[src/rtl/id_ex_stage_reg_if.sv]
// ID/EX boundary bundle: decoder-side capture inputs, EX-side registered
// outputs, hazard controls and the halt-drain status.
interface id_ex_stage_reg_if #(
    parameter int DATA_W = 32
);
    logic              stall;
    logic              flush;
    logic              regwrite_d, memwrite_d, alusrc_d;
    logic              branch_d, jump_d, jumpr_d;
    logic [1:0]        memtoreg_d, regdst_d, pcsel_d;
    logic [2:0]        alu_op_d;
    logic              load_d;
    logic [5:0]        funct_d;
    logic [4:0]        rs_d, rt_d, rd_d;
    logic [DATA_W-1:0] rd1_d, rd2_d, signimm_d, pcplus4_d;

    logic              regwrite_e, memwrite_e, alusrc_e;
    logic              branch_e, jump_e, jumpr_e;
    logic [1:0]        memtoreg_e, regdst_e, pcsel_e;
    logic [2:0]        alu_op_e;
    logic              load_e;
    logic [5:0]        funct_e;
    logic [4:0]        rs_e, rt_e, rd_e;
    logic [DATA_W-1:0] rd1_e, rd2_e, signimm_e, pcplus4_e;
    logic              drain_busy;
    logic              halted;

    modport master (
        output stall, flush,
        output regwrite_d, memwrite_d, alusrc_d,
        output branch_d, jump_d, jumpr_d,
        output memtoreg_d, regdst_d, pcsel_d,
        output alu_op_d, load_d, funct_d,
        output rs_d, rt_d, rd_d,
        output rd1_d, rd2_d, signimm_d, pcplus4_d,
        input  regwrite_e, memwrite_e, alusrc_e,
        input  branch_e, jump_e, jumpr_e,
        input  memtoreg_e, regdst_e, pcsel_e,
        input  alu_op_e, load_e, funct_e,
        input  rs_e, rt_e, rd_e,
        input  rd1_e, rd2_e, signimm_e, pcplus4_e,
        input  drain_busy, halted
    );

    modport slave (
        input  stall, flush,
        input  regwrite_d, memwrite_d, alusrc_d,
        input  branch_d, jump_d, jumpr_d,
        input  memtoreg_d, regdst_d, pcsel_d,
        input  alu_op_d, load_d, funct_d,
        input  rs_d, rt_d, rd_d,
        input  rd1_d, rd2_d, signimm_d, pcplus4_d,
        output regwrite_e, memwrite_e, alusrc_e,
        output branch_e, jump_e, jumpr_e,
        output memtoreg_e, regdst_e, pcsel_e,
        output alu_op_e, load_e, funct_e,
        output rs_e, rt_e, rd_e,
        output rd1_e, rd2_e, signimm_e, pcplus4_e,
        output drain_busy, halted
    );
endinterface

[src/rtl/id_ex_stage_reg.sv]
// ID/EX pipeline register with stall hold, flush bubbles and a HALT
// drain sequencer that waits for MEM and WB to empty before halting.
module id_ex_stage_reg #(
    parameter int DATA_W       = 32,
    parameter int DRAIN_CYCLES = 2
) (
    input logic               clk,
    input logic               rst,
    id_ex_stage_reg_if.slave  bus
);
    localparam int CW = $clog2(DRAIN_CYCLES + 1);
    localparam logic [CW-1:0] DRAIN_INIT = CW'(DRAIN_CYCLES);

    typedef struct packed {
        logic              regwrite, memwrite, alusrc;
        logic              branch, jump, jumpr;
        logic [1:0]        memtoreg, regdst, pcsel;
        logic [2:0]        alu_op;
        logic              load;
        logic [5:0]        funct;
        logic [4:0]        rs, rt, rd;
        logic [DATA_W-1:0] rd1, rd2, signimm, pcplus4;
    } stage_t;

    typedef enum logic [1:0] {RUN, DRAIN, HALTED} state_t;

    state_t         state;
    logic [CW-1:0]  cnt;
    logic           busy_q;
    logic           halted_q;
    stage_t         q;
    stage_t         d;
    stage_t         bubble;

    always_comb begin
        bubble      = '0;
        bubble.load = 1'b1;
    end

    always_comb begin
        d = '{
            regwrite: bus.regwrite_d, memwrite: bus.memwrite_d,
            alusrc:   bus.alusrc_d,   branch:   bus.branch_d,
            jump:     bus.jump_d,     jumpr:    bus.jumpr_d,
            memtoreg: bus.memtoreg_d, regdst:   bus.regdst_d,
            pcsel:    bus.pcsel_d,    alu_op:   bus.alu_op_d,
            load:     bus.load_d,     funct:    bus.funct_d,
            rs:       bus.rs_d,       rt:       bus.rt_d,
            rd:       bus.rd_d,       rd1:      bus.rd1_d,
            rd2:      bus.rd2_d,      signimm:  bus.signimm_d,
            pcplus4:  bus.pcplus4_d
        };
    end

    always_ff @(posedge clk or posedge rst) begin
        if (rst) begin
            q        <= bubble;
            state    <= RUN;
            cnt      <= '0;
            busy_q   <= 1'b0;
            halted_q <= 1'b0;
        end else begin
            unique case (state)
                RUN: begin
                    if (bus.flush) begin
                        q <= bubble;
                    end else if (!bus.stall) begin
                        q <= d;
                        // A captured HALT occupies EX and starts the drain
                        if (!d.load) begin
                            state  <= DRAIN;
                            cnt    <= DRAIN_INIT;
                            busy_q <= 1'b1;
                        end
                    end
                end
                DRAIN: begin
                    q <= bubble;
                    if (cnt <= CW'(1)) begin
                        cnt      <= '0;
                        state    <= HALTED;
                        busy_q   <= 1'b0;
                        halted_q <= 1'b1;
                    end else begin
                        cnt <= cnt - 1'b1;
                    end
                end
                HALTED: begin
                    q <= bubble;
                end
                default: begin
                    q     <= bubble;
                    state <= RUN;
                end
            endcase
        end
    end

    assign bus.regwrite_e = q.regwrite;
    assign bus.memwrite_e = q.memwrite;
    assign bus.alusrc_e   = q.alusrc;
    assign bus.branch_e   = q.branch;
    assign bus.jump_e     = q.jump;
    assign bus.jumpr_e    = q.jumpr;
    assign bus.memtoreg_e = q.memtoreg;
    assign bus.regdst_e   = q.regdst;
    assign bus.pcsel_e    = q.pcsel;
    assign bus.alu_op_e   = q.alu_op;
    assign bus.load_e     = q.load;
    assign bus.funct_e    = q.funct;
    assign bus.rs_e       = q.rs;
    assign bus.rt_e       = q.rt;
    assign bus.rd_e       = q.rd;
    assign bus.rd1_e      = q.rd1;
    assign bus.rd2_e      = q.rd2;
    assign bus.signimm_e  = q.signimm;
    assign bus.pcplus4_e  = q.pcplus4;
    assign bus.drain_busy = busy_q;
    assign bus.halted     = halted_q;
endmodule

[src/flat_wrapper.sv]
// flat-port wrapper written by rule: the top's interface ports become plain ports
module id_ex_stage_reg_flat 
#(
    parameter int DATA_W       = 32,
    parameter int DRAIN_CYCLES = 2
)
  (clk, rst, bus_stall, bus_flush, bus_regwrite_d, bus_memwrite_d, bus_alusrc_d, bus_branch_d, bus_jump_d, bus_jumpr_d, bus_memtoreg_d, bus_regdst_d, bus_pcsel_d, bus_alu_op_d, bus_load_d, bus_funct_d, bus_rs_d, bus_rt_d, bus_rd_d, bus_rd1_d, bus_rd2_d, bus_signimm_d, bus_pcplus4_d, bus_regwrite_e, bus_memwrite_e, bus_alusrc_e, bus_branch_e, bus_jump_e, bus_jumpr_e, bus_memtoreg_e, bus_regdst_e, bus_pcsel_e, bus_alu_op_e, bus_load_e, bus_funct_e, bus_rs_e, bus_rt_e, bus_rd_e, bus_rd1_e, bus_rd2_e, bus_signimm_e, bus_pcplus4_e, bus_drain_busy, bus_halted);
  id_ex_stage_reg_if #(.DATA_W(DATA_W)) bus_i ();
  input logic clk;
  input logic rst;
  input wire logic [$bits(bus_i.stall)-1:0] bus_stall;
  input wire logic [$bits(bus_i.flush)-1:0] bus_flush;
  input wire logic [$bits(bus_i.regwrite_d)-1:0] bus_regwrite_d;
  input wire logic [$bits(bus_i.memwrite_d)-1:0] bus_memwrite_d;
  input wire logic [$bits(bus_i.alusrc_d)-1:0] bus_alusrc_d;
  input wire logic [$bits(bus_i.branch_d)-1:0] bus_branch_d;
  input wire logic [$bits(bus_i.jump_d)-1:0] bus_jump_d;
  input wire logic [$bits(bus_i.jumpr_d)-1:0] bus_jumpr_d;
  input wire logic [$bits(bus_i.memtoreg_d)-1:0] bus_memtoreg_d;
  input wire logic [$bits(bus_i.regdst_d)-1:0] bus_regdst_d;
  input wire logic [$bits(bus_i.pcsel_d)-1:0] bus_pcsel_d;
  input wire logic [$bits(bus_i.alu_op_d)-1:0] bus_alu_op_d;
  input wire logic [$bits(bus_i.load_d)-1:0] bus_load_d;
  input wire logic [$bits(bus_i.funct_d)-1:0] bus_funct_d;
  input wire logic [$bits(bus_i.rs_d)-1:0] bus_rs_d;
  input wire logic [$bits(bus_i.rt_d)-1:0] bus_rt_d;
  input wire logic [$bits(bus_i.rd_d)-1:0] bus_rd_d;
  input wire logic [$bits(bus_i.rd1_d)-1:0] bus_rd1_d;
  input wire logic [$bits(bus_i.rd2_d)-1:0] bus_rd2_d;
  input wire logic [$bits(bus_i.signimm_d)-1:0] bus_signimm_d;
  input wire logic [$bits(bus_i.pcplus4_d)-1:0] bus_pcplus4_d;
  output wire logic [$bits(bus_i.regwrite_e)-1:0] bus_regwrite_e;
  output wire logic [$bits(bus_i.memwrite_e)-1:0] bus_memwrite_e;
  output wire logic [$bits(bus_i.alusrc_e)-1:0] bus_alusrc_e;
  output wire logic [$bits(bus_i.branch_e)-1:0] bus_branch_e;
  output wire logic [$bits(bus_i.jump_e)-1:0] bus_jump_e;
  output wire logic [$bits(bus_i.jumpr_e)-1:0] bus_jumpr_e;
  output wire logic [$bits(bus_i.memtoreg_e)-1:0] bus_memtoreg_e;
  output wire logic [$bits(bus_i.regdst_e)-1:0] bus_regdst_e;
  output wire logic [$bits(bus_i.pcsel_e)-1:0] bus_pcsel_e;
  output wire logic [$bits(bus_i.alu_op_e)-1:0] bus_alu_op_e;
  output wire logic [$bits(bus_i.load_e)-1:0] bus_load_e;
  output wire logic [$bits(bus_i.funct_e)-1:0] bus_funct_e;
  output wire logic [$bits(bus_i.rs_e)-1:0] bus_rs_e;
  output wire logic [$bits(bus_i.rt_e)-1:0] bus_rt_e;
  output wire logic [$bits(bus_i.rd_e)-1:0] bus_rd_e;
  output wire logic [$bits(bus_i.rd1_e)-1:0] bus_rd1_e;
  output wire logic [$bits(bus_i.rd2_e)-1:0] bus_rd2_e;
  output wire logic [$bits(bus_i.signimm_e)-1:0] bus_signimm_e;
  output wire logic [$bits(bus_i.pcplus4_e)-1:0] bus_pcplus4_e;
  output wire logic [$bits(bus_i.drain_busy)-1:0] bus_drain_busy;
  output wire logic [$bits(bus_i.halted)-1:0] bus_halted;
  assign bus_i.stall = bus_stall;
  assign bus_i.flush = bus_flush;
  assign bus_i.regwrite_d = bus_regwrite_d;
  assign bus_i.memwrite_d = bus_memwrite_d;
  assign bus_i.alusrc_d = bus_alusrc_d;
  assign bus_i.branch_d = bus_branch_d;
  assign bus_i.jump_d = bus_jump_d;
  assign bus_i.jumpr_d = bus_jumpr_d;
  assign bus_i.memtoreg_d = bus_memtoreg_d;
  assign bus_i.regdst_d = bus_regdst_d;
  assign bus_i.pcsel_d = bus_pcsel_d;
  assign bus_i.alu_op_d = bus_alu_op_d;
  assign bus_i.load_d = bus_load_d;
  assign bus_i.funct_d = bus_funct_d;
  assign bus_i.rs_d = bus_rs_d;
  assign bus_i.rt_d = bus_rt_d;
  assign bus_i.rd_d = bus_rd_d;
  assign bus_i.rd1_d = bus_rd1_d;
  assign bus_i.rd2_d = bus_rd2_d;
  assign bus_i.signimm_d = bus_signimm_d;
  assign bus_i.pcplus4_d = bus_pcplus4_d;
  assign bus_regwrite_e = bus_i.regwrite_e;
  assign bus_memwrite_e = bus_i.memwrite_e;
  assign bus_alusrc_e = bus_i.alusrc_e;
  assign bus_branch_e = bus_i.branch_e;
  assign bus_jump_e = bus_i.jump_e;
  assign bus_jumpr_e = bus_i.jumpr_e;
  assign bus_memtoreg_e = bus_i.memtoreg_e;
  assign bus_regdst_e = bus_i.regdst_e;
  assign bus_pcsel_e = bus_i.pcsel_e;
  assign bus_alu_op_e = bus_i.alu_op_e;
  assign bus_load_e = bus_i.load_e;
  assign bus_funct_e = bus_i.funct_e;
  assign bus_rs_e = bus_i.rs_e;
  assign bus_rt_e = bus_i.rt_e;
  assign bus_rd_e = bus_i.rd_e;
  assign bus_rd1_e = bus_i.rd1_e;
  assign bus_rd2_e = bus_i.rd2_e;
  assign bus_signimm_e = bus_i.signimm_e;
  assign bus_pcplus4_e = bus_i.pcplus4_e;
  assign bus_drain_busy = bus_i.drain_busy;
  assign bus_halted = bus_i.halted;
  id_ex_stage_reg #(.DATA_W(DATA_W), .DRAIN_CYCLES(DRAIN_CYCLES)) u_core (.clk(clk), .rst(rst), .bus(bus_i));
endmodule
[config.mk]
export PLATFORM = ihp-sg13g2
export DESIGN_NAME = id_ex_stage_reg_flat
export DESIGN_NICKNAME = d
export VERILOG_FILES = /design/src/rtl/id_ex_stage_reg_if.sv /design/src/rtl/id_ex_stage_reg.sv /design/src/flat_wrapper.sv
export SDC_FILE = /design/constraint.sdc
export NUM_CORES = 1
export LEC_CHECK = 0
export CORE_ASPECT_RATIO = 0.8
export CORE_MARGIN = 20
export CORE_UTILIZATION = 35
export CTS_BUF_LIST = sg13g2_buf_4
export CTS_CLUSTER_SIZE = 6
export DETAILED_ROUTE_END_ITERATION = 16
export DONT_BUFFER_PORTS = 1
export PLACE_DENSITY_LB_ADDON = 0.25
export SYNTH_ARGS = -nofsm -noshare
export SYNTH_HDL_FRONTEND = slang
export SYNTH_SLANG_ARGS = --single-unit
[constraint.sdc]
create_clock -name clk -period 6.6 [get_ports clk]
set_input_delay 0.66 -clock clk [delete_from_list [all_inputs] [get_ports clk]]
set_output_delay 0.66 -clock clk [all_outputs]
set_load 0.01 [all_outputs]
Word-level counts from Yosys, hierarchy flattened:

Index checks and enable logic that the tools add are counted.

* logic and storage cells: 57
* input port bits: 169
* output and inout bits: 167
* flip-flop bits (word level): 171

* bitwise logic cells: 1
* add/subtract/negate cells: 1
* muxes and demuxes: 18
* equal/unequal tests: 7
* reduce and logical (&&, ||, !) cells: 6
* magnitude comparators: 1

Operators with widths (number)
* 165-bit two-way mux: 3
* 2-bit two-way mux: 8
* 5-bit AND reduction: 2
* 2-bit != test (second input constant): 3
* 2-bit one-hot mux with 3 select lines: 1
* 1-bit two-way mux: 4
* 2-bit one-hot mux with 2 select lines: 1
* 4-bit AND reduction: 1
* 3-bit != test (second input constant): 1
* 2-bit by 1-bit equality test with 1-bit output (second input constant): 1
* 2-bit equality test (second input constant): 1
* 2-bit by 1-bit less-or-equal comparator with 1-bit output (second input constant): 1
* 2-bit logical NOT: 1
* 2-bit by 1-bit != test with 1-bit output (second input constant): 1
* 1-bit one-hot mux with 2 select lines: 1
* 2-bit AND reduction: 1
* 2-bit nonzero test: 1
* 2-bit by 1-bit subtractor with 2-bit output (second input constant): 1
* 1-bit NOT: 1

Longest topological paths before layout:

Gate-level depths: netlist of run 1.

* word-level depth: 4
* gate-level depth with buffers: 6
* mapped depth without buffers: 3

Worst setup path after synthesis of run 1:

OpenSTA, ideal clock, no wires.

* kind: input port to flip-flop
* from: input port bus_flush
* to: register u_core.q (netlist bit u_core.bus.alu_op_e[0])
* required time: 6.479 ns
* path buffers: 3
* path slack: 5.374 ns
* arrival: 1.105 ns
* stages on the path: 5
* library setup time: 0.121 ns
* path through: or3_1 > buf_4 > buf_16 > buf_16 > a21oi_2

* cells in the longest elaborated chain, start to end: 2
* elaborated cells between the ends (all ways): 3
* classes of those cells: eq/ne (1); mux (2)

Ends and longest elaborated chain
* start: declaration: line flat_wrapper.sv:12 `input wire logic [$bits(bus_i.flush)-1:0] bus_flush;`
* 165-bit two-way mux: line id_ex_stage_reg.sv:65 `if (bus.flush) begin`
* 165-bit two-way mux: line id_ex_stage_reg.sv:63 `unique case (state)`
* end signal: assignment: line id_ex_stage_reg.sv:57 `q <= bubble;`
* end signal: assignment: line id_ex_stage_reg.sv:66 `q <= bubble;`
* end signal: assignment: line id_ex_stage_reg.sv:78 `q <= bubble;`
* end: declaration: line id_ex_stage_reg.sv:31 `stage_t q;`

Several ways; a longest one is shown, not always the timed one.
A chain may end at the register's enable or synchronous reset.

Worst setup path after layout of run 1:

* from: register u_core.state[0]
* to: register u_core.q (netlist bit u_core.bus.pcplus4_e[13])

* cells in the longest elaborated chain, start to end: 2
* elaborated cells between the ends (all ways): 3
* classes of those cells: eq/ne (1); mux (1); reduce/logical (1)

Ends and longest elaborated chain
* start: declaration: line id_ex_stage_reg.sv:27 `state_t state;`
* start signal: assignment: line id_ex_stage_reg.sv:58 `state <= RUN;`
* start signal: assignment: line id_ex_stage_reg.sv:71 `state <= DRAIN;`
* start signal: assignment: line id_ex_stage_reg.sv:81 `state <= HALTED;`
* 2-bit logical NOT *: line id_ex_stage_reg.sv:63
* 3-bit != test (no line) / 165-bit two-way mux (equally long branches)

Mark *: on every way between the ends. The rest lies on a longest branch, timed or not.

==> results_dict.tcl, run 1 <==
set metrics [dict create \
    status "finished with violations" \
    violations "fanout limit" \
    cp_slowest_cell "buf_1" \
    num_antenna_cells 0 \
    fmax_ghz 0.465 \
    start_kind "flip-flop" \
    tns_ns 0 \
    metal2_usage_pct 18.5 \
    clk_path_buf_depth 3 \
    finalCritPeriodShare_pct 32.6 \
    endpoint_kind "flip-flop" \
    nets 964 \
    ys_seq_area_share_pct 57.6 \
    postCtsSetupRepairBufs 0 \
    min_path_type "flip-flop to flip-flop" \
    grt_max_degree 333 \
    seq_area_um2 8380 \
    grt_util_metal3_pct 10.8 \
    die_y_um 222 \
    dieArea_um2 59500 \
    synth_fp_nets 917 \
    hold_buffers 0 \
    antenna_found_initial 0 \
    yosys.area.top_type "dfrbpq_1" \
    place.port_buffers 0 \
    cts_sinks 171 \
    cp.arrival_ns 2.40 \
    gr-total-overflow 0 \
    finalWorstPathRequiredPeriod_ns 2.15 \
    clock-root-buffer "buf_4" \
    synth-seq-cells 171 \
    core_area_um2 40400 \
    tightest_slew_ns 0.252 \
    start_util_pct 36.0 \
    drt-initial-drc-count 267 \
    layout_commonest_cell "dfrbpq_1" \
    drtAntennaViolNets 0 \
    path_cells "or3_1, buf_2, buf_1, buf_1, buf_1, buf_1, buf_1, a21oi_2" \
    routed_wl_um 33200 \
    cts-resized-gates 0 \
    die_w_um 268 \
    slew_headroom_pct 89.9 \
    grt_usage_pct 7.09 \
    netlist_area_um2 14500 \
    synth_cells 748 \
    finalSetupViolCount 0 \
    tap_cells 0 \
    slew_violations 0 \
    clk_pin_slew_ns 0.04 \
    fillers 2547 \
    slowest_delay_ns 0.28 \
    via_per_inst 6.69 \
    drtPass1Iterations 4 \
    max_cap_violations 0 \
    worstPathRequired_ns 6.85 \
    cts_tree "built" \
    grt_pass1_vias 5556 \
    worstPathMaxFanout 8 \
    avgSynthCellArea_um2 19.4 \
    grt_pass1_wl_um 47200 \
    grt.busiest_layer "Metal2" \
    ir_drop_v 0.00107 \
    area_growth_syn_to_layout_pct -0.399 \
    cts_buffers 49 \
    crit_type "flip-flop to flip-flop" \
    grt_use_metal4_pct 0 \
    worst-path-buf-inv 6 \
    netlist_top_cells_area "dfrbpq_1, nand2b_1, a21oi_2" \
    power_density_nw_per_um2 166 \
    path_common_cell "buf_1" \
    drv_fanout 1 \
    hold_viol 0 \
    drt-wirelength-per-cell_um 41.4 \
    vias 5381 \
    yosysUniqueCellTypes 17 \
    io_pins 336 \
    finClkSkew_ns 0.0105 \
    drive_above_1_share_pct 18.7 \
    cpLargestDelayFamily "buffers and inverters" \
    grt_setup_unrepaired "false" \
    dp_hpwl_um 26000 \
    fin_hold_ws_ns 0.329 \
    layout_common_cells "dfrbpq_1, nand2_1, nand2b_1, a21oi_2, a21oi_1" \
    synth_top_cell_area_share_pct 57.6 \
    multiInputGateArea_um2 4910 \
    insertion_delay_ns 0.38 \
    gp_congestion 0.574 \
    htree_num_levels 5 \
    power_leakage_nw 1680 \
    placementRows 47 \
    ys_warn_count 1 \
    drc 0 \
]
state kept, by name, summed over array words and instances (netlist names), 3 cells and up:
name,cells
u_core.bus.pcplus4_e,32
u_core.bus.alu_op_e,3
u_core.bus.rd_e,5
u_core.bus.rt_e,5
u_core.bus.rd2_e,32
u_core.bus.rs_e,5
u_core.bus.rd1_e,32
u_core.bus.signimm_e,32
u_core.bus.funct_e,6
power breakdown:
group,switching (mW),internal [mW]
sequential,0.0928,1.56
clock,0.260,0.277
combinational,0.135,0.0690
final cells by class:
| class | count | area share, % |
|---|---|---|
| inverters | 5 | 0.188 |
| repair buffers | 54 | 2.72 |
| clock buffers | 49 | 4.91 |
| multi-input cells | 514 | 33.9 |
| clock inverters | 11 | 0.414 |
| flip-flops and latches | 171 | 57.9 |
per-stage QoR:
stage               util [%]  worst slack [ns]  total power, mW  instances  instance area, um^2
floorplan                  -              2.83             1.95        748                14500
global placement        33.9              4.15             1.87        744                13700
detailed placement      33.9              4.05             1.88        744                13700
CTS                     35.8              4.39             2.42        804                14500
global route            35.8              4.21             2.50        804                14500
finish                  35.8              4.45             2.40        804                14500
kinds of logic after synthesis:
kind of cell	synth area share [%]
compound gates	14.6
buf+inv	8.60
flops	57.6
simple gates	19.1
worst reg2reg max path: stages (launching register included):
cell and delay, ns:
dfrbpq_1 0.25, or3_1 0.24, buf_2 0.21, buf_1 0.26, buf_1 0.27, buf_1 0.19, buf_1 0.25, buf_1 0.29
a21oi_2 0.07
Yosys cell counts:
library cell / n
dfrbpq_1: 171
nand2_1: 167
nand2b_1: 165
a21oi_2: 100
a21oi_1: 68
buf_2: 21
buf_16: 18
buf_1: 12
inv_1: 5
o21ai_1: 5
buf_4: 4
nor2_1: 4
buf_8: 3
nor3_1: 2
a21o_1: 1
nor4_1: 1
or3_1: 1
worst paths after layout:
path | startpoint | end | slack [ns] | cells after the start
max reg2reg | u_core.state[0]$_DFFE_PP0P_ | u_core.bus.pcplus4_e[13]$_DFFE_PP0P_ | 4.45 | 8
min in group asynchronous | rst | u_core.bus.signimm_e[25]$_DFFE_PP0P_ | 0.45 | 1
max in group asynchronous | rst | u_core.cnt[1]$_DFFE_PP0P_ | 4.60 | 8
max | u_core.state[0]$_DFFE_PP0P_ | u_core.bus.pcplus4_e[13]$_DFFE_PP0P_ | 4.45 | 8
min | u_core.bus.load_e$_DFFE_PP1P_ | u_core.bus.load_e$_DFFE_PP1P_ | 0.33 | 2
min reg2reg | u_core.bus.load_e$_DFFE_PP1P_ | u_core.bus.load_e$_DFFE_PP1P_ | 0.33 | 2
routing by layer:
layer / part of all wire [%] / wire, um / up-vias
Metal1: - / - / 2655
Metal2: 56 / 18800 / 2660
Metal3: 42 / 13800 / 66
Metal4: 2.0 / 655 / 0
Metal5: 0 / 0 / -
(Power assumes the default switching activity.)
==> inputs of run 2 (changes only) <==
--- a/config.mk
+++ b/config.mk
@@ -5,6 +5,7 @@
 export SDC_FILE = /design/constraint.sdc
 export NUM_CORES = 1
 export LEC_CHECK = 0
+export ABC_AREA = 1
 export CORE_ASPECT_RATIO = 0.8
 export CORE_MARGIN = 20
 export CORE_UTILIZATION = 35
==> constraint.sdc (replaced) <==
create_clock -name clk -period 2.1 [get_ports clk]
set_input_delay 0.21 -clock clk [delete_from_list [all_inputs] [get_ports clk]]
set_output_delay 0.21 -clock clk [all_outputs]
set_load 0.01 [all_outputs]
==> run 2 against run 1 <==
  * Worst setup slack worse by 3.8 ns
  * Register-to-register slack got worse by 3.8 ns
  * Flip-flop and latch count unchanged
  * Synthesized cell count decreased by 0.53%
  * Largest power group unchanged
  * The flow still finishes with violations (fanout limit)
  * Core utilization rose by 11 points
  * Cell count increased by 28%
==> results_dict.tcl, run 2 <==
set metrics [dict create \
    netlist_top_cells_area "dfrbpq_1, o21ai_1, nand3_1" \
    fin_hold_ws_ns 0.0535 \
    synth_fp_nets 913 \
    drtAntennaViolNets 0 \
    place.port_buffers 0 \
    p_clk_share_pct 26.0 \
    path_cells "nor2_2, buf_1, buf_1, nand3_1, dlygate4sd3_1, o21ai_1" \
    min_path_type "input port to flip-flop" \
    dpl_worst_slack_ns 0.715 \
    synth_top_cell_area_share_pct 64.7 \
    worst-path-buf-inv 3 \
    via_per_inst 6.06 \
    yosys.area.top_type "dfrbpq_1" \
    slowest_delay_ns 0.41 \
    fillers 2038 \
    antenna_found_initial 0 \
    pwr-share-comb_pct 4.7 \
    drc 0 \
    drt-wirelength-per-cell_um 34.7 \
    finalInstanceArea_um2 16800 \
    gp_congestion 0.612 \
    finalSetupViolCount 0 \
    synth_cells 744 \
    placementRows 44 \
    grt_max_degree 17 \
    clk_path_buf_depth 3 \
    endpoint_kind "flip-flop" \
    final_util_pct 47.1 \
    postPlaceCellArea_um2 13300 \
    grt_pass1_vias 6351 \
    worstPathMaxFanout 8 \
    drv_fanout 1 \
    routed_wl_um 35700 \
    cp.arrival_ns 1.70 \
    tap_cells 0 \
    synthTopCellsByCount "dfrbpq_1, inv_1, o21ai_1" \
    core_area_um2 35700 \
    internal-power_mw 5.44 \
    area_growth_syn_to_layout_pct 29.7 \
    insertion_delay_ns 0.39 \
    clk_pin_slew_ns 0.04 \
    worstPathRequired_ns 2.35 \
    nets 1188 \
    yosysUniqueCellTypes 16 \
    die_y_um 212 \
    dp_hpwl_um 27400 \
    ys_seq_area_share_pct 64.7 \
    avgSynthCellArea_um2 17.4 \
    ir_drop_v 0.00253 \
    status "finished with violations" \
    ys.flop_type "dfrbpq_1" \
    cts_tree "built" \
    io_pins 336 \
    slew_headroom_pct 90.7 \
    vias 6232 \
    power_leakage_nw 1290 \
    ys_warn_count 1 \
    numPlacedInstances 800 \
    tns_ns 0 \
    start_kind "flip-flop" \
    clock-root-buffer "buf_4" \
    layout_commonest_cell "inv_1" \
    cts-resized-gates 0 \
    power.switching_mw 0.894 \
    finalWorstPathRequiredPeriod_ns 1.45 \
    dieArea_um2 54100 \
    cp_slowest_cell "dlygate4sd3_1" \
    grt_setup_unrepaired "false" \
    layout_common_cells "inv_1, dfrbpq_1, o21ai_1, dlygate4sd3_1, nand3_1" \
    finalCritPeriodShare_pct 68.9 \
    finalWorstSetupSlack_ns 0.653 \
    slew_violations 0 \
    path_common_cell "buf_1" \
    postCtsSetupRepairBufs 0 \
    synth-seq-cells 171 \
    cts_buffers 49 \
    num_antenna_cells 0 \
    cts_sinks 171 \
    cpLargestDelayFamily "buffers and inverters" \
    max_cap_violations 0 \
    netlist_area_um2 12900 \
    p_total_mw 6.33 \
    crit_type "flip-flop to flip-flop" \
    drtPass1Iterations 4 \
    gr-total-overflow 0 \
    drt-initial-drc-count 251 \
    finClkSkew_ns 0.00932 \
    hold_buffers 165 \
    power_density_nw_per_um2 377 \
    violations "fanout limit" \
    grt_pass1_wl_um 51400 \
    swShare_pct 14.1 \
    grt_usage_pct 8.49 \
    instances_no_fill 1028 \
    htree_num_levels 5 \
    start_util_pct 36.3 \
    hold_viol 0 \
    die_w_um 255 \
    tightest_slew_ns 0.233 \
    p_seq_share_pct 69.2 \
    fmax_ghz 0.691 \
    drive_above_1_share_pct 5.74 \
]
[run 2: changes by cell type in the layout (fill, tap and decap cells not counted), sizes merged]
cell         delta
a21o            -1
a21oi         -167
buf            +57
dlygate4sd3   +168
inv           +166
nand2         -163
nand2b        -163
nand3         +166
nor2b           +1
nor3            -1
nor4            -1
o21ai         +163
or3             -1
[run 2: cells by family (layout without fill, tap and decap cells)]
logic type / Yosys count / count (layout) / synth area share (%)
AO/OA/AOI/OAI: 169 / 169 / 11.8
AND/OR/NAND/NOR: 178 / 178 / 12.4
buffers and inverters: 226 / 510 / 11.0
flip-flops: 171 / 171 / 64.7
[run 2: cell type report]
cell class,instances,area [um^2],area share [%]
clock buffers,49,711,4.23
multi-input cells,347,3140,18.7
inverters,171,933,5.55
clock inverters,11,59.9,0.356
flip-flops and latches,171,8380,49.9
repair buffers,279,3570,21.3
[run 2: final timing paths]
kind | end | start | slack (ns) | depth (start not counted)
hold / removal | u_core.bus.signimm_e[31]$_DFFE_PP0P_ | bus_flush | 0.05 | 3
hold reg to reg | u_core.cnt[1]$_DFFE_PP0P_ | u_core.cnt[1]$_DFFE_PP0P_ | 0.32 | 2
setup reg to reg | u_core.bus.rd1_e[10]$_DFFE_PP0P_ | u_core.state[0]$_DFFE_PP0P_ | 0.65 | 6
min in group asynchronous | u_core.bus.signimm_e[13]$_DFFE_PP0P_ | rst | 0.43 | 2
setup / recovery | u_core.bus.rd1_e[10]$_DFFE_PP0P_ | u_core.state[0]$_DFFE_PP0P_ | 0.65 | 6
max in group asynchronous | u_core.bus.rd1_e[28]$_DFFE_PP0P_ | rst | 0.94 | 5
[run 2: worst reg2reg max path, delay by kind of cell, from the launching register on]
kind | cells | stage delay [ns]
compound gates | 1 | 0.04
buf+inv | 3 | 0.80
flops | 1 | 0.21
simple gates | 2 | 0.27
[run 2: power groups by stage]
stage | registers [mW] | logic [mW] | clock network [mW]
after floorplan | 4.45 | 0.0589 | 0
after global placement | 4.44 | 0.0932 | 0
after detailed placement | 4.44 | 0.0956 | 0
after CTS | 4.38 | 0.295 | 1.69
after global routing | 4.38 | 0.318 | 1.83
final | 4.38 | 0.300 | 1.65
[run 2: layer usage]
metal / wire length [um] / vias to the layer above / share of wire [%] / track usage (%)
Metal5: 24 / - / 0.067 / 0
Metal3: 17000 / 164 / 48 / 14.4
Metal2: 17900 / 2956 / 50 / 20.0
Metal4: 667 / 7 / 1.9 / 0.0968
Metal1: - / 3105 / - / -
==> inputs of run 3 (changes only) <==
--- a/config.mk
+++ b/config.mk
@@ -5,7 +5,7 @@
 export SDC_FILE = /design/constraint.sdc
 export NUM_CORES = 1
 export LEC_CHECK = 0
-export ABC_AREA = 1
+export ABC_AREA = 0
 export CORE_ASPECT_RATIO = 0.8
 export CORE_MARGIN = 20
 export CORE_UTILIZATION = 35
==> constraint.sdc (replaced) <==
create_clock -name clk -period 1.4 [get_ports clk]
set_input_delay 0.14 -clock clk [delete_from_list [all_inputs] [get_ports clk]]
set_output_delay 0.14 -clock clk [all_outputs]
set_load 0.01 [all_outputs]
==> run 3 against run 2 <==
  * The flow finishes with violations (hold timing, fanout limit)
  * Cell count shrank 2.3%
  * Non-clock buffer count shrank 25
  * Via count increased by 0.82%
  * Register-to-register slack got worse by 0.58 ns
  * Worst hold slack got worse by 0.13 ns
==> results_dict.tcl, run 3 (synthesized netlist as in run 1, its figures left out) <==
set metrics [dict create \
    die_w_um 268 \
    routed_wl_um 36400 \
    power_leakage_nw 1550 \
    slew_headroom_pct 79.2 \
    clk_path_buf_depth 3 \
    p_seq_share_pct 66.5 \
    violations "hold timing, fanout limit" \
    postCtsSetupRepairBufs 0 \
    grt_usage_pct 7.80 \
    hold_viol 113 \
    worstPathRequired_ns 1.66 \
    finalCritPeriodShare_pct 94.5 \
    drtPass1Iterations 4 \
    layout_commonest_cell "dlygate4sd3_1" \
    clk_pin_slew_ns 0.05 \
    drt-wirelength-per-cell_um 36.3 \
    dieArea_um2 59500 \
    drt-initial-drc-count 300 \
    finalWorstPathRequiredPeriod_ns 1.32 \
    path_cells "or3_1, buf_1, buf_2, a21oi_2, dlygate4sd3_1" \
    dp_hpwl_um 26100 \
    gr-total-overflow 0 \
    max_cap_violations 0 \
    insertion_delay_ns 0.38 \
    tns_ns 0 \
    core_area_um2 40400 \
    die_y_um 222 \
    final_util_pct 43.7 \
    power.switching_mw 2.40 \
    vias 6283 \
    start_util_pct 36.0 \
    cp.arrival_ns 1.58 \
    slew_violations 0 \
    slowest_delay_ns 0.38 \
    ir_drop_v 0.0151 \
    fmax_ghz 0.756 \
    numPlacedInstances 759 \
    placementRows 47 \
    internal-power_mw 9.33 \
    p_clk_share_pct 21.6 \
    drive_above_1_share_pct 16.3 \
    drtAntennaViolNets 0 \
    cts_tree "built" \
    drc 0 \
    via_per_inst 6.26 \
    fillers 2339 \
    cts_sinks 171 \
    nets 1164 \
    tap_cells 0 \
    crit_type "flip-flop to flip-flop" \
    status "finished with violations" \
    pwr-share-comb_pct 11.9 \
    num_antenna_cells 0 \
    area_growth_syn_to_layout_pct 21.6 \
    io_pins 336 \
    clock-root-buffer "buf_4" \
    start_kind "flip-flop" \
    finalSetupViolCount 0 \
    swShare_pct 20.4 \
    grt_pass1_vias 6462 \
    min_path_type "input port to flip-flop" \
    htree_num_levels 5 \
    endpoint_kind "flip-flop" \
    power_density_nw_per_um2 664 \
    antenna_found_initial 0 \
    grt_pass1_wl_um 52600 \
    worstPathMaxFanout 8 \
    layout_common_cells "dlygate4sd3_1, dfrbpq_1, nand2_1, nand2b_1, a21oi_2" \
    tightest_slew_ns 0.521 \
    place.port_buffers 0 \
    finClkSkew_ns 0.0118 \
    fin_hold_ws_ns -0.0796 \
    cp_slowest_cell "dlygate4sd3_1" \
    grt_setup_unrepaired "false" \
    cts_buffers 49 \
    grt_max_degree 333 \
    drv_fanout 2 \
    gp_congestion 0.578 \
    instances_no_fill 1004 \
]
-- run 3: cell count changes in the layout (fill, tap and decap cells not counted), moves of 100 or more --
cell and delta:
a21oi_2 +100, inv_1 -166, nand2_1 +164, nand2b_1 +163
nand3_1 -166, o21ai_1 -163
-- run 3: power groups by stage --
stage          sequential, mW  combinational [mW]  clock (mW)
3_5_place_dp             7.90                1.04           0
3_3_place_gp             7.90               0.991           0
4_1_cts                  7.81                1.35        2.61
6_report                 7.80                1.40        2.54
5_1_grt                  7.85                1.55        2.84
2_1_floorplan            7.71                1.42           0
-- run 3: worst max-delay path: cells and delay by family (launching register included) --
kind / cells / cell delay (ns)
buf+inv: 3 / 0.67
flops: 1 / 0.24
simple gates: 1 / 0.21
compound gates: 1 / 0.08
-- run 3: area by class of cell --
cell class / instances / area [um^2] / area share (%)
Clock inverter: 11 / 59.9 / 0.339
Inverter: 5 / 32.7 / 0.185
Sequential cell: 171 / 8380 / 47.4
Clock buffer: 49 / 711 / 4.02
Timing Repair Buffer: 254 / 3590 / 20.3
Multi-Input combinational cell: 514 / 4910 / 27.8
-- run 3: path summary, 6_finish.rpt --
| kind | endpoint | slack [ns] | cells after the start | startpoint |
|---|---|---|---|---|
| max in group asynchronous | u_core.bus.signimm_e[1]$_DFFE_PP0P_ | 0.43 | 6 | rst |
| worst max-delay path | u_core.bus.alu_op_e[0]$_DFFE_PP0P_ | 0.08 | 5 | u_core.state[0]$_DFFE_PP0P_ |
| min in group asynchronous | u_core.bus.pcplus4_e[5]$_DFFE_PP0P_ | 0.36 | 2 | rst |
| worst min register to register | u_core.bus.halted$_DFFE_PP0P_ | 0.32 | 2 | u_core.bus.halted$_DFFE_PP0P_ |
| worst min-delay path | u_core.bus.rs_e[0]$_DFFE_PP0P_ | -0.08 | 2 | bus_stall |
| worst max register to register | u_core.bus.alu_op_e[0]$_DFFE_PP0P_ | 0.08 | 5 | u_core.state[0]$_DFFE_PP0P_ |
-- run 3: repair_timing --
| action | CTS | global route |
|---|---|---|
| hold buffers | 165 | 20 |
| hold endpoints to repair | 170 | 36 |
| gates resized for setup | 0 | 0 |
-- run 3: per-layer routing --
metal	wire [um]	GRT usage [%]
Metal3	14200	11.1
Metal4	1200	0.0963
Metal5	4	0
Metal2	21000	21.3
-- run 3: per-stage QoR --
step	worst slack [ns]	area, um^2	power (mW)
3_3_place_gp	0.320	13900	8.89
6_report	0.0772	17700	11.7
4_1_cts	0.0988	17400	11.8
3_5_place_dp	0.293	13900	8.94
5_1_grt	0.00359	17700	12.2
2_1_floorplan	0.304	14500	9.13
